`config.mk`:
```
export PLATFORM = ihp-sg13g2
export DESIGN_NAME = lbist_ctrl_flat
export DESIGN_NICKNAME = d
export VERILOG_FILES = /design/src/rtl/lbist_ctrl_if.sv /design/src/rtl/lbist_ctrl.sv /design/src/flat_wrapper.sv
export SDC_FILE = /design/constraint.sdc
export NUM_CORES = 1
export LEC_CHECK = 0
export ABC_AREA = 1
export BUFFER_PORTS_ARGS = -buffer_cell sg13g2_buf_2
export CAP_MARGIN = 20
export CORE_ASPECT_RATIO = 0.5
export CORE_UTILIZATION = 59
export DETAILED_ROUTE_END_ITERATION = 16
export GPL_TIMING_DRIVEN = 0
export HOLD_SLACK_MARGIN = 0.15
export PLACE_DENSITY = 0.95
export SLEW_MARGIN = 20
export SYNTH_ARGS = -nofsm -noshare
export SYNTH_HDL_FRONTEND = slang
export SYNTH_SLANG_ARGS = --single-unit
```
`constraint.sdc`:
```
create_clock -name clk -period 2.9 [get_ports clk]
set_clock_uncertainty 0.1 [all_clocks]
set_input_delay 0.435 -clock clk [delete_from_list [all_inputs] [get_ports clk]]
set_output_delay 0.435 -clock clk [all_outputs]
set_load 0.01 [all_outputs]
```
`src/rtl/lbist_ctrl_if.sv`:
```
// Control/status bundle between the LBIST sequencer and the LFSR, MISR and scan-enable logic.
// The master modport is the sequencer side.
interface lbist_ctrl_if #(
   parameter int unsigned N     = 24,
   parameter int unsigned PAT_W = 16
) ();
   logic             start;
   logic             abort;
   logic [PAT_W-1:0] num_patterns;
   logic [N-1:0]     golden;
   logic [N-1:0]     misr_sig;
   logic             lfsr_seed_n;
   logic             misr_seed_n;
   logic             lfsr_en;
   logic             misr_en;
   logic             scan_en;
   logic             busy;
   logic             done;
   logic             pass;
   logic [PAT_W-1:0] pat_idx;

   modport master (
      input  start, abort, num_patterns, golden, misr_sig,
      output lfsr_seed_n, misr_seed_n, lfsr_en, misr_en, scan_en, busy, done, pass, pat_idx
   );

   modport slave (
      output start, abort, num_patterns, golden, misr_sig,
      input  lfsr_seed_n, misr_seed_n, lfsr_en, misr_en, scan_en, busy, done, pass, pat_idx
   );
endinterface

```
`src/rtl/lbist_ctrl.sv`:
```
// LBIST STUMPS session sequencer: seed reload, P shift/capture patterns, final unload shift,
// then a signature compare. Every output is a flop because the seed lines feed async resets.
module lbist_ctrl #(
   parameter int unsigned N         = 24,
   parameter int unsigned CHAIN_LEN = 32,
   parameter int unsigned PAT_W     = 16
) (
   input  logic         clk,
   input  logic         rst,
   lbist_ctrl_if.master bus
);
   localparam int unsigned CntW = (CHAIN_LEN > 1) ? $clog2(CHAIN_LEN) : 1;
   localparam logic [CntW-1:0] CntLast = CntW'(CHAIN_LEN - 1);

   typedef enum logic [2:0] {StIdle, StInit, StShift, StCapture, StCompare, StDone} state_e;

   state_e           state_q;
   logic [CntW-1:0]  cyc_cnt_q;
   logic [PAT_W-1:0] num_pat_q;
   logic [N-1:0]     golden_q;
   logic [PAT_W-1:0] pat_idx_q;
   logic             lfsr_seed_n_q, misr_seed_n_q;
   logic             lfsr_en_q, misr_en_q, scan_en_q;
   logic             busy_q, done_q, pass_q;

   always_ff @(posedge clk) begin
      if (rst) begin
         state_q       <= StIdle;
         cyc_cnt_q     <= '0;
         num_pat_q     <= '0;
         golden_q      <= '0;
         pat_idx_q     <= '0;
         lfsr_seed_n_q <= 1'b1;
         misr_seed_n_q <= 1'b1;
         lfsr_en_q     <= 1'b0;
         misr_en_q     <= 1'b0;
         scan_en_q     <= 1'b0;
         busy_q        <= 1'b0;
         done_q        <= 1'b0;
         pass_q        <= 1'b0;
      end else if (bus.abort) begin
         // Abort beats a simultaneous start and also clears a finished result.
         state_q       <= StIdle;
         lfsr_seed_n_q <= 1'b1;
         misr_seed_n_q <= 1'b1;
         lfsr_en_q     <= 1'b0;
         misr_en_q     <= 1'b0;
         scan_en_q     <= 1'b0;
         busy_q        <= 1'b0;
         done_q        <= 1'b0;
         pass_q        <= 1'b0;
      end else begin
         case (state_q)
            StIdle, StDone: begin
               if (bus.start) begin
                  num_pat_q     <= bus.num_patterns;
                  golden_q      <= bus.golden;
                  pat_idx_q     <= '0;
                  done_q        <= 1'b0;
                  pass_q        <= 1'b0;
                  busy_q        <= 1'b1;
                  lfsr_seed_n_q <= 1'b0;
                  misr_seed_n_q <= 1'b0;
                  state_q       <= StInit;
               end
            end
            StInit: begin
               lfsr_seed_n_q <= 1'b1;
               misr_seed_n_q <= 1'b1;
               if (num_pat_q == '0) begin
                  state_q <= StCompare;
               end else begin
                  cyc_cnt_q <= '0;
                  lfsr_en_q <= 1'b1;
                  misr_en_q <= 1'b1;
                  scan_en_q <= 1'b1;
                  state_q   <= StShift;
               end
            end
            StShift: begin
               if (cyc_cnt_q == CntLast) begin
                  lfsr_en_q <= 1'b0;
                  misr_en_q <= 1'b0;
                  scan_en_q <= 1'b0;
                  // pat_idx never exceeds num_pat_q, so the full-range count cannot wrap.
                  state_q   <= (pat_idx_q < num_pat_q) ? StCapture : StCompare;
               end else begin
                  cyc_cnt_q <= cyc_cnt_q + CntW'(1);
               end
            end
            StCapture: begin
               pat_idx_q <= pat_idx_q + PAT_W'(1);
               cyc_cnt_q <= '0;
               lfsr_en_q <= 1'b1;
               misr_en_q <= 1'b1;
               scan_en_q <= 1'b1;
               state_q   <= StShift;
            end
            StCompare: begin
               pass_q  <= (bus.misr_sig == golden_q);
               done_q  <= 1'b1;
               busy_q  <= 1'b0;
               state_q <= StDone;
            end
            default: state_q <= StIdle;
         endcase
      end
   end

   assign bus.lfsr_seed_n = lfsr_seed_n_q;
   assign bus.misr_seed_n = misr_seed_n_q;
   assign bus.lfsr_en     = lfsr_en_q;
   assign bus.misr_en     = misr_en_q;
   assign bus.scan_en     = scan_en_q;
   assign bus.busy        = busy_q;
   assign bus.done        = done_q;
   assign bus.pass        = pass_q;
   assign bus.pat_idx     = pat_idx_q;
endmodule

```
`src/flat_wrapper.sv`:
```
// flat-port wrapper written by rule: the top's interface ports become plain ports
module lbist_ctrl_flat 
#(
   parameter int unsigned N         = 24,
   parameter int unsigned CHAIN_LEN = 32,
   parameter int unsigned PAT_W     = 16
)
  (clk, rst, bus_start, bus_abort, bus_num_patterns, bus_golden, bus_misr_sig, bus_lfsr_seed_n, bus_misr_seed_n, bus_lfsr_en, bus_misr_en, bus_scan_en, bus_busy, bus_done, bus_pass, bus_pat_idx);
  lbist_ctrl_if #(.N(N), .PAT_W(PAT_W)) bus_i ();
  input  logic clk;
  input  logic rst;
  input wire logic [$bits(bus_i.start)-1:0] bus_start;
  input wire logic [$bits(bus_i.abort)-1:0] bus_abort;
  input wire logic [$bits(bus_i.num_patterns)-1:0] bus_num_patterns;
  input wire logic [$bits(bus_i.golden)-1:0] bus_golden;
  input wire logic [$bits(bus_i.misr_sig)-1:0] bus_misr_sig;
  output wire logic [$bits(bus_i.lfsr_seed_n)-1:0] bus_lfsr_seed_n;
  output wire logic [$bits(bus_i.misr_seed_n)-1:0] bus_misr_seed_n;
  output wire logic [$bits(bus_i.lfsr_en)-1:0] bus_lfsr_en;
  output wire logic [$bits(bus_i.misr_en)-1:0] bus_misr_en;
  output wire logic [$bits(bus_i.scan_en)-1:0] bus_scan_en;
  output wire logic [$bits(bus_i.busy)-1:0] bus_busy;
  output wire logic [$bits(bus_i.done)-1:0] bus_done;
  output wire logic [$bits(bus_i.pass)-1:0] bus_pass;
  output wire logic [$bits(bus_i.pat_idx)-1:0] bus_pat_idx;
  assign bus_i.start = bus_start;
  assign bus_i.abort = bus_abort;
  assign bus_i.num_patterns = bus_num_patterns;
  assign bus_i.golden = bus_golden;
  assign bus_i.misr_sig = bus_misr_sig;
  assign bus_lfsr_seed_n = bus_i.lfsr_seed_n;
  assign bus_misr_seed_n = bus_i.misr_seed_n;
  assign bus_lfsr_en = bus_i.lfsr_en;
  assign bus_misr_en = bus_i.misr_en;
  assign bus_scan_en = bus_i.scan_en;
  assign bus_busy = bus_i.busy;
  assign bus_done = bus_i.done;
  assign bus_pass = bus_i.pass;
  assign bus_pat_idx = bus_i.pat_idx;
  lbist_ctrl #(.N(N), .CHAIN_LEN(CHAIN_LEN), .PAT_W(PAT_W)) u_core (.clk(clk), .rst(rst), .bus(bus_i));
endmodule
```
==> metrics.csv, run 1 <==
stage,metric,value,unit
cells_and_area,Antenna Cells,0,
clock_network,hold buffers post-CTS,0,
drt,Starting DRT DRC Count,340,
floorplan,DIE HEIGHT,110,um
grt,number of global-route vias before repair,3756,
placement,"Cell Area, Placed",8050,um2
sta,setup TNS,0,ns
grt,largest net degree at the start of global routing,17,
drt,Post-Route WL,16.0,mm
sta,Slew Limit Fails,0,
sta,post-route minimum period,1.67,ns
grt,GRT Total Usage,11.0,%
floorplan,core footprint,10700,um2
yosys,Mapped Area,6630,um2
worst_setup_path,worst path required time,2.98,ns
clock_network,worst skew pair latency,0.29,ns
cells_and_area,Total Nets Final,722,
yosys,post-synthesis cell count,462,
floorplan,Die ar.,20300,um2
drt,vias after detailed routing,3842,
drt,Residual DRC,0,
floorplan,Rows,19,
worst_setup_path,Startpoint Class,flip-flop,
clock_network,clk root buf,buf_8,
clock_network,CTS H-tree lvls,4,
hold_path,HP Class,flip-flop to flip-flop,
clock_network,Post-CTS Resized,0,
cells_and_area,design area,8860,um2
sta,fmax,599,MHz
placement,dpl hpwl,11.5,mm
job,MaxCap Viol Count,0,
yosys,Synth Register Bits,69,
cells_and_area,synth-to-layout area growth,33.7,%
clock_network,clock buffer depth,2,
grt,first-pass GRT wire length,25.0,mm
pwr,Power per Cell Area,314,nW/um2
worst_setup_path,Setup Crit Path Kind,flip-flop to flip-flop,
clock_network,TritonCTS Buffers,17,
cells_and_area,share of layout cells above drive strength 1,17.6,%
worst_setup_path,crit path DAT,1.75,ns
placement,Placer Congestion,0.555,
clock_network,Clock Sinks,69,
outcome,failing checks,fanout limit,
clock_network,CTS clock-pin slew for the worst setup and hold paths,0.03,ns
drt,number of antenna-violating nets in the routed design,0,
sta,# setup viols final,0,
sta,Tcrit/Tclk final,57.6,%
pwr,Worst VDD drop,5.74,mV
clock_network,CTS tree,built,
yosys,Synth cell types,24,
drt,first-pass detailed-route iteration total,5,
sta,pins over their fanout limit,1,
grt,initial antenna violation count,0,
floorplan,tap cell count,0,
placement,Port Buf Inserts,91,
sta,Fin. Hold Viols,0,
grt,grt ovf,0,
worst_setup_path,CP Capture Type,flip-flop,
clock_network,Setup Buffers After CTS,0,
floorplan,Initial Utilization,61.8,%
yosys,dominant synthesized flop cell,dfrbpq_1,
sta,slew margin rel.,90.4,%
sta,slew at the pin closest to its max-slew limit,0.242,ns
sta,RSZ-0062 raised after global routing,no,
yosys,sequential fraction of the synthesis area,51.0,%
pwr,LEAKAGE,0.191,uW
yosys,Yosys warning total,1,
drt,Vias/cell,5.79,
yosys,Avg Synthesized Cell Area,14.3,um2
drt,Avg WL per Cell,24.1,um
worst_setup_path,"Max FO, Critical Path",6,
floorplan,Ports,92,
floorplan,Die X,185,um
outcome,status,"finished, violations left",
critical path, cell delays in order, from the launching register on:
cell and delay (ns):
dfrbpq_1 0.25, nand3_1 0.14, nor2b_1 0.14, nand2_1 0.12
nor2_1 0.11, nand4_1 0.11, nor3_1 0.19, nand2_1 0.14
nor3_2 0.12, nand2_1 0.07, nor2b_1 0.07
cell families (layout without fill, tap and decap cells):
logic type	Yosys count	after routing	synth area share [%]
buffers and inverters	94	227	8.22
other	1	69	0.110
AND/OR/NAND/NOR	159	159	20.0
XOR/XNOR	14	14	3.07
flip-flops	69	69	51.0
AO/OA/AOI/OAI	125	125	17.6
registers in the layout, indices dropped and copies added, names as in the netlist:
| name | cells |
|---|---|
| u_core.bus.busy | 1 |
| u_core.bus.done | 1 |
| u_core.bus.lfsr_en | 1 |
| u_core.bus.lfsr_seed_n | 1 |
| u_core.bus.pass | 1 |
| u_core.bus.pat_idx | 16 |
| u_core.cyc_cnt_q | 5 |
| u_core.golden_q | 24 |
| u_core.num_pat_q | 16 |
| u_core.state_q | 3 |
power breakdown:
| group | switching [uW] | internal [uW] | total, uW |
|---|---|---|---|
| registers | 22.3 | 1360 | 1380 |
| clock network | 345 | 836 | 1180 |
| logic | 142 | 84.8 | 227 |
| total | 509 | 2280 | 2790 |
Yosys cell counts, drive strengths merged (2+ instances only):
master	count	area share (%)
a21oi	55	7.5
a221oi	2	0.44
a22oi	11	1.8
buf	17	1.9
dfrbpq	69	51
inv	77	6.4
nand2	46	5.0
nand2b	6	0.99
nand3	13	1.8
nand4	5	0.82
nor2	53	6.1
nor2b	6	0.82
nor3	20	2.8
nor4	8	1.3
o21ai	57	7.8
xnor2	6	1.3
xor2	8	1.8
final cells by class:
cell class / count / area, um2
Timing Repair Buffer: 105 / 927
Sequential cell: 69 / 3380
Multi-Input combinational cell: 298 / 2690
Clock inverter: 11 / 59.9
Clock buffer: 17 / 749
Tie cell: 69 / 501
Fill cell: 372 / 1870
Inverter: 77 / 421
Buffer: 17 / 123
placed cells by master (no fill, tap or decap):
cell	netlist	final
nor3_1	19	19
buf_8	0	1
buf_2	0	91
inv_2	1	1
a221oi_1	2	2
buf_1	17	31
nor3_2	1	1
nor2_1	48	48
a22oi_1	11	11
nand2b_2	2	2
buf_16	0	16
nor2_2	5	5
inv_1	76	87
and3_1	1	1
nand4_1	5	5
a21oi_1	55	55
nand3_1	13	13
nor2b_1	6	6
xor2_1	8	8
nor4_1	8	8
tiehi	1	69
nand2_1	46	46
o21ai_1	57	57
xnor2_1	6	6
nand2b_1	4	4
and2_1	1	1
dfrbpq_1	69	69
metal layers:
layer | track usage [%] | routed length, um
Metal4 | 0.421 | 1290
Metal3 | 16.4 | 6630
Metal2 | 28.3 | 7990
Metal5 | 0.122 | 80
stage by stage:
stage / hold slack, ns / setup WS, ns / utilization [%] / total power (uW) / instances
after global placement: 0.186 / 1.30 / 74.1 / 1580 / 621
after CTS: 0.198 / 1.26 / 82.6 / 2790 / 663
after global routing: 0.181 / 1.04 / 82.6 / 2880 / 663
final: 0.199 / 1.23 / 82.6 / 2790 / 663
after floorplan: 0.171 / 1.53 / - / 1510 / 530
after detailed placement: 0.195 / 1.15 / 75.1 / 1600 / 635
worst paths after layout:
path	start	endpoint	slack (ns)	depth (start not counted)
worst min register to register	u_core.cyc_cnt_q[4]	u_core.cyc_cnt_q[4]	0.20	2
worst min-delay path	u_core.cyc_cnt_q[4]	u_core.cyc_cnt_q[4]	0.20	2
worst max register to register	u_core.bus.pat_idx[1]	u_core.bus.pat_idx[15]	1.23	10
worst max-delay path	u_core.bus.pat_idx[1]	u_core.bus.pat_idx[15]	1.23	10
No activity file was read; power rests on OpenSTA's default activity.
==> inputs of run 2 (changes only) <==
- CORE_UTILIZATION: 59 -> 55
- PLACE_DENSITY: 0.95 -> 0.93
- clock period: 2.9 -> 1.7 ns (I/O delays scaled with it)
==> metrics.csv, run 2 (same netlist as run 1, synthesis figures left out) <==
stage,metric,value,unit,change
floorplan,Die ar.,21400,um2,+5.4%
drt,vias after detailed routing,4378,,+14%
pwr,Pwr Total,4870,uW,+75%
clock_network,TritonCTS Buffers,17,,unchanged
worst_setup_path,R2R Setup Slk,-0.03,ns,-1.27 ns
worst_setup_path,Setup Crit Path Kind,flip-flop to flip-flop,,
cells_and_area,Total Nets Final,774,,+7.2%
drt,first-pass detailed-route iteration total,5,,unchanged
worst_setup_path,crit path DAT,1.77,ns,+0.02 ns
outcome,status,"finished, violations left",,
cells_and_area,Largest register FFs,24,,unchanged
sta,slew margin rel.,89.7,%,-0.62 points
job,MaxCap Viol Count,0,,unchanged
drt,number of antenna-violating nets in the routed design,0,,unchanged
grt,initial antenna violation count,0,,unchanged
drt,Starting DRT DRC Count,388,,+14%
outcome,failing checks,"fanout limit, setup timing",,
grt,number of global-route vias before repair,3985,,+6.1%
clock_network,clock buffer depth,2,,unchanged
drt,Residual DRC,0,,unchanged
sta,Tcrit/Tclk final,102,%,+44 points
sta,fmax,576,MHz,-3.8%
clock_network,CTS tree,built,,
sta,Slew Limit Fails,0,,unchanged
cells_and_area,Post-Layout Cell Count,715,,+7.8%
placement,Port Buf Inserts,91,,unchanged
placement,Placer Congestion,0.533,,-4.0%
drt,Vias/cell,6.12,,+5.7%
worst_setup_path,Startpoint Class,flip-flop,,
worst_setup_path,worst path required time,1.73,ns,-1.25 ns
grt,grt ovf,0,,unchanged
floorplan,Ports,92,,unchanged
grt,largest net degree at the start of global routing,17,,unchanged
floorplan,Rows,20,,+1
cells_and_area,share of layout cells above drive strength 1,19.6,%,+1.9 points
sta,Fin. Hold Viols,0,,unchanged
floorplan,Die X,190,um,+2.9%
cells_and_area,Antenna Cells,0,,unchanged
drt,Avg WL per Cell,27.4,um,+14%
floorplan,DIE HEIGHT,113,um,+2.4%
worst_setup_path,CP Capture Type,flip-flop,,
worst_setup_path,origin of the worst setup path,u_core.state_q[2],,
drt,Post-Route WL,19.6,mm,+23%
sta,setup ws final,-0.0350,ns,-1.27 ns
worst_setup_path,worst reg2reg startpoint,u_core.state_q[2],,
clock_network,Clock Sinks,69,,unchanged
hold_path,HP Class,input pin to flip-flop,,
placement,dpl hpwl,11.7,mm,+1.9%
cells_and_area,"commonest non-fill, non-tap cell in the layout",buf_2,,
clock_network,CTS clock-pin slew for the worst setup and hold paths,0.03,ns,about the same
pwr,Power per Cell Area,502,nW/um2,+59%
sta,pins over their fanout limit,1,,unchanged
worst_setup_path,R2R depth,9,,-1
pwr,Worst VDD drop,7.74,mV,+35%
sta,# setup viols final,2,,+2
cells_and_area,"Most flops, register",u_core.golden_q,,
worst_setup_path,CP Capture Point,u_core.bus.pat_idx[6],,
sta,post-route minimum period,1.73,ns,+0.0658 ns
worst_setup_path,RR Endpoint,u_core.bus.pat_idx[6],,
cells_and_area,synth-to-layout area growth,46.7,%,
pwr,LEAKAGE,0.212,uW,+11%
clock_network,clk root buf,buf_8,,
clock_network,CTS H-tree lvls,4,,unchanged
floorplan,Initial Utilization,56.7,%,-5.1 points
sta,slew at the pin closest to its max-slew limit,0.257,ns,+0.0156 ns
floorplan,core footprint,11700,um2,+9.0%
worst_setup_path,"Max FO, Critical Path",8,,+2
floorplan,tap cell count,0,,unchanged
grt,GRT Total Usage,11.1,%,+0.16 points
clock_network,worst skew pair latency,0.30,ns,about the same
grt,first-pass GRT wire length,26.7,mm,+6.7%
placement,Placed Cells,635,,unchanged
cells_and_area,"commonest non-fill, non-tap cells in the layout","97 x buf_2, 86 x inv_1, 69 x tiehi",,
run 2: cell count changes in the layout (fill, tap and decap cells not counted), moves of 2 or more:
cell	change
dfrbpq_1	-4
nand2_1	-4
nor4_2	+3
dlygate4sd3_1	+43
buf_2	+6
nand2_2	+4
buf_4	+2
nor4_1	-3
dfrbpq_2	+4
run 2: worst min path at each step:
stage / slack (ns) / cells after the start / endpoint / startpoint
floorplan: 0.17 / 2 / u_core.cyc_cnt_q[4] / u_core.cyc_cnt_q[4]
global route: 0.21 / 5 / u_core.bus.pass / bus_misr_sig[6]
finish: 0.19 / 5 / u_core.bus.pass / bus_misr_sig[6]
detailed placement: 0.19 / 2 / u_core.golden_q[6] / u_core.golden_q[6]
CTS: 0.16 / 5 / u_core.bus.pass / bus_misr_sig[3]
global placement: 0.18 / 2 / u_core.cyc_cnt_q[4] / u_core.cyc_cnt_q[4]
run 2: report_power, final:
part / switching [uW] / total (uW) / internal [uW]
Clock: 596 / 2020 / 1430
Sequential: 43.5 / 2360 / 2310
Combinational: 285 / 497 / 211
run 2: area by class of cell:
class / count / area (um2)
sequential: 69 / 3390
multi-input combinational: 298 / 2760
fill: 390 / 1970
timing repair buffer: 157 / 1720
clock buffer: 17 / 749
tie: 69 / 501
inverter: 77 / 423
buffer: 17 / 125
clock inverter: 11 / 59.9
run 2: metrics by stage:
| step | hold WS [ns] | TNS [ns] | util [%] | instance area, um2 | setup slack (ns) |
|---|---|---|---|---|---|
| final | 0.186 | -0.0357 | 83.2 | 9720 | -0.0350 |
| after global routing | 0.205 | -0.790 | 83.2 | 9720 | -0.171 |
| after CTS | 0.163 | 0 | 81.9 | 9570 | 0.0154 |
| after detailed placement | 0.189 | 0 | 68.9 | 8050 | 0.0323 |
| after global placement | 0.183 | 0 | 68.0 | 7950 | 0.212 |
| after floorplan | 0.171 | 0 | - | 7120 | 0.378 |
run 2: what timing repair did:
item / 4_1_cts / 5_1_grt
hold endpoints to repair: 49 / 0
pin swaps: 1 / 9
setup buffers: 1 / 8
gates resized for setup: 1 / 24
setup endpoints to repair: 8 / 49
hold buffers: 43 / 0
run 2: worst max-delay path: stages, from the launching register on:
cell	delay, ns
dfrbpq_2	0.22
inv_1	0.06
o21ai_1	0.20
nor2_2	0.10
nand3_1	0.08
buf_1	0.14
nand2_1	0.12
buf_1	0.14
buf_1	0.20
nor3_1	0.21
run 2: per-layer routing:
layer / GRT usage, % / wire length [um] / share of wire, %
Metal5: 0 / 127 / 0.65
Metal4: 0.478 / 2580 / 13
Metal3: 16.6 / 7650 / 39
Metal2: 29.1 / 9260 / 47
==> inputs of run 3 (changes only) <==
- RECOVER_POWER: default -> 100
==> metrics.csv, run 3 (same netlist as run 1, synthesis figures left out) <==
stage,metric,value,unit,change
outcome,status,"finished, violations left",,
outcome,failing checks,"fanout limit, setup timing",,
sta,setup TNS,-0.0307,ns,+0.00500 ns
placement,Placer Congestion,0.533,,unchanged
cells_and_area,"commonest non-fill, non-tap cell in the layout",inv_1,,
clock_network,CTS tree,built,,
sta,Fin. Hold Viols,0,,unchanged
floorplan,core footprint,11700,um2,unchanged
worst_setup_path,Startpoint Class,flip-flop,,
pwr,LEAKAGE,0.211,uW,-0.74%
sta,Slew Limit Fails,0,,unchanged
drt,Residual DRC,0,,unchanged
grt,GRT Total Usage,11.1,%,unchanged
clock_network,clk root buf,buf_8,,
sta,WHS,0.183,ns,-0.00235 ns
grt,first-pass GRT wire length,26.7,mm,unchanged
placement,dpl hpwl,11.7,mm,unchanged
clock_network,worst skew pair latency,0.30,ns,about the same
job,MaxCap Viol Count,0,,unchanged
floorplan,Initial Utilization,56.7,%,unchanged
cells_and_area,Antenna Cells,0,,unchanged
drt,Metal4 routed WL,2.60,mm,+1.1%
floorplan,Rows,20,,unchanged
drt,vias after detailed routing,4387,,+0.21%
grt,largest net degree at the start of global routing,17,,unchanged
cells_and_area,Largest register FFs,24,,unchanged
clock_network,CTS clock-pin slew for the worst setup and hold paths,0.03,ns,about the same
cells_and_area,fillers,406,,+4.1%
cells_and_area,"Most flops, register",u_core.golden_q,,
worst_setup_path,Setup Crit Path Kind,flip-flop to flip-flop,,
sta,post-route minimum period,1.73,ns,-0.00429 ns
pwr,Power per Cell Area,503,nW/um2,+0.38%
drt,DR WL Metal3,7.62,mm,-0.46%
placement,Port Buf Inserts,91,,unchanged
hold_path,HP Class,input pin to flip-flop,,
floorplan,Die ar.,21400,um2,unchanged
placement,pre-CTS setup slack,0.0323,ns,unchanged
sta,slew at the pin closest to its max-slew limit,0.272,ns,+0.0151 ns
drt,Vias/cell,6.14,,+0.21%
cells_and_area,Post-Layout Cell Count,715,,unchanged
floorplan,Die X,190,um,unchanged
cells_and_area,share of layout cells above drive strength 1,16.4,%,-3.2 points
sta,fmax,578,MHz,+0.25%
drt,number of antenna-violating nets in the routed design,0,,unchanged
worst_setup_path,CP Capture Type,flip-flop,,
clock_network,CTS H-tree lvls,4,,unchanged
sta,Tcrit/Tclk final,102,%,-0.25 points
drt,Post-Route WL,19.5,mm,-0.34%
worst_setup_path,crit path DAT,1.76,ns,about the same
cells_and_area,synth-to-layout area growth,46.1,%,
sta,slew margin rel.,89.1,%,-0.60 points
worst_setup_path,"Max FO, Critical Path",8,,unchanged
cells_and_area,Total Nets Final,774,,unchanged
floorplan,tap cell count,0,,unchanged
sta,pins over their fanout limit,1,,unchanged
grt,initial antenna violation count,0,,unchanged
floorplan,DIE HEIGHT,113,um,unchanged
drt,Metal2 Wirelength,9.14,mm,-1.3%
floorplan,Ports,92,,unchanged
pwr,Worst VDD drop,7.77,mV,+0.41%
drt,first-pass detailed-route iteration total,5,,unchanged
grt,grt ovf,0,,unchanged
sta,# setup viols final,1,,-1
cells_and_area,"commonest non-fill, non-tap cells in the layout","86 x inv_1, 74 x buf_2, 69 x tiehi",,
grt,number of global-route vias before repair,3985,,unchanged
worst_setup_path,worst path required time,1.73,ns,about the same
drt,Avg WL per Cell,27.3,um,-0.34%
pwr,Pwr Total,4870,uW,about the same
clock_network,clock buffer depth,2,,unchanged
placement,Placed Cells,635,,unchanged
clock_network,TritonCTS Buffers,17,,unchanged
sta,setup ws final,-0.0307,ns,+0.00429 ns
clock_network,Clock Sinks,69,,unchanged
drt,Starting DRT DRC Count,469,,+21%
==> run 3: changes by cell type in the layout (fill, tap and decap cells not counted) <==
cell / change
buf_1: +23
buf_2: -23
==> run 3: final timing paths <==
kind              cells after the start               start  slack (ns)               endpoint
hold / removal                        5     bus_misr_sig[6]        0.18        u_core.bus.pass
setup reg to reg                      9   u_core.state_q[2]       -0.03  u_core.bus.pat_idx[6]
setup / recovery                      9   u_core.state_q[2]       -0.03  u_core.bus.pat_idx[6]
hold reg to reg                       2  u_core.golden_q[6]        0.20     u_core.golden_q[6]
==> run 3: per-stage QoR <==
| step | util (%) | instance area (um2) |
|---|---|---|
| after floorplan | - | 7120 |
| after global placement | 68.0 | 7950 |
| after detailed placement | 68.9 | 8050 |
| after CTS | 81.9 | 9570 |
| after global routing | 82.8 | 9680 |
| final | 82.8 | 9680 |
==> run 3: timing repair <==
action / CTS / global route
hold buffers: 43 / 0
pin swaps: 1 / 9
gates resized for setup: 1 / 24
endpoints found under the hold margin: 49 / 0
cloned: 0 / 0
setup endpoints to repair: 8 / 49
setup buffers: 1 / 8
==> run 3: worst max-delay path, cell delays in order (launching register included) <==
cell and delay [ns]:
dfrbpq_2 0.22, inv_1 0.06, o21ai_1 0.20, nor2_2 0.10, nand3_1 0.09, buf_1 0.13
nand2_1 0.12, buf_1 0.15, buf_1 0.19, nor3_1 0.21
==> run 3: metal layers <==
layer | track usage [%] | share of wire, % | vias to the layer above
Metal3 | 16.6 | 39 | 414
Metal2 | 29.1 | 47 | 1937
Metal4 | 0.478 | 13 | 29
Metal1 | - | - | 2007
Metal5 | 0 | 0.94 | -
==> run 3: area by class of cell <==
type	count	area (um2)	share of cell area [%]
Timing Repair Buffer	157	1680	17.3
Clock buffer	17	749	7.74
Multi-Input combinational cell	298	2760	28.5
Tie cell	69	501	5.17
Clock inverter	11	59.9	0.619
Buffer	17	125	1.29
Sequential cell	69	3390	35.0
Inverter	77	423	4.37
==> run 3: power breakdown <==
group          internal (uW)  switching, uW
registers               2310           43.2
clock network           1430            596
logic                    209            285
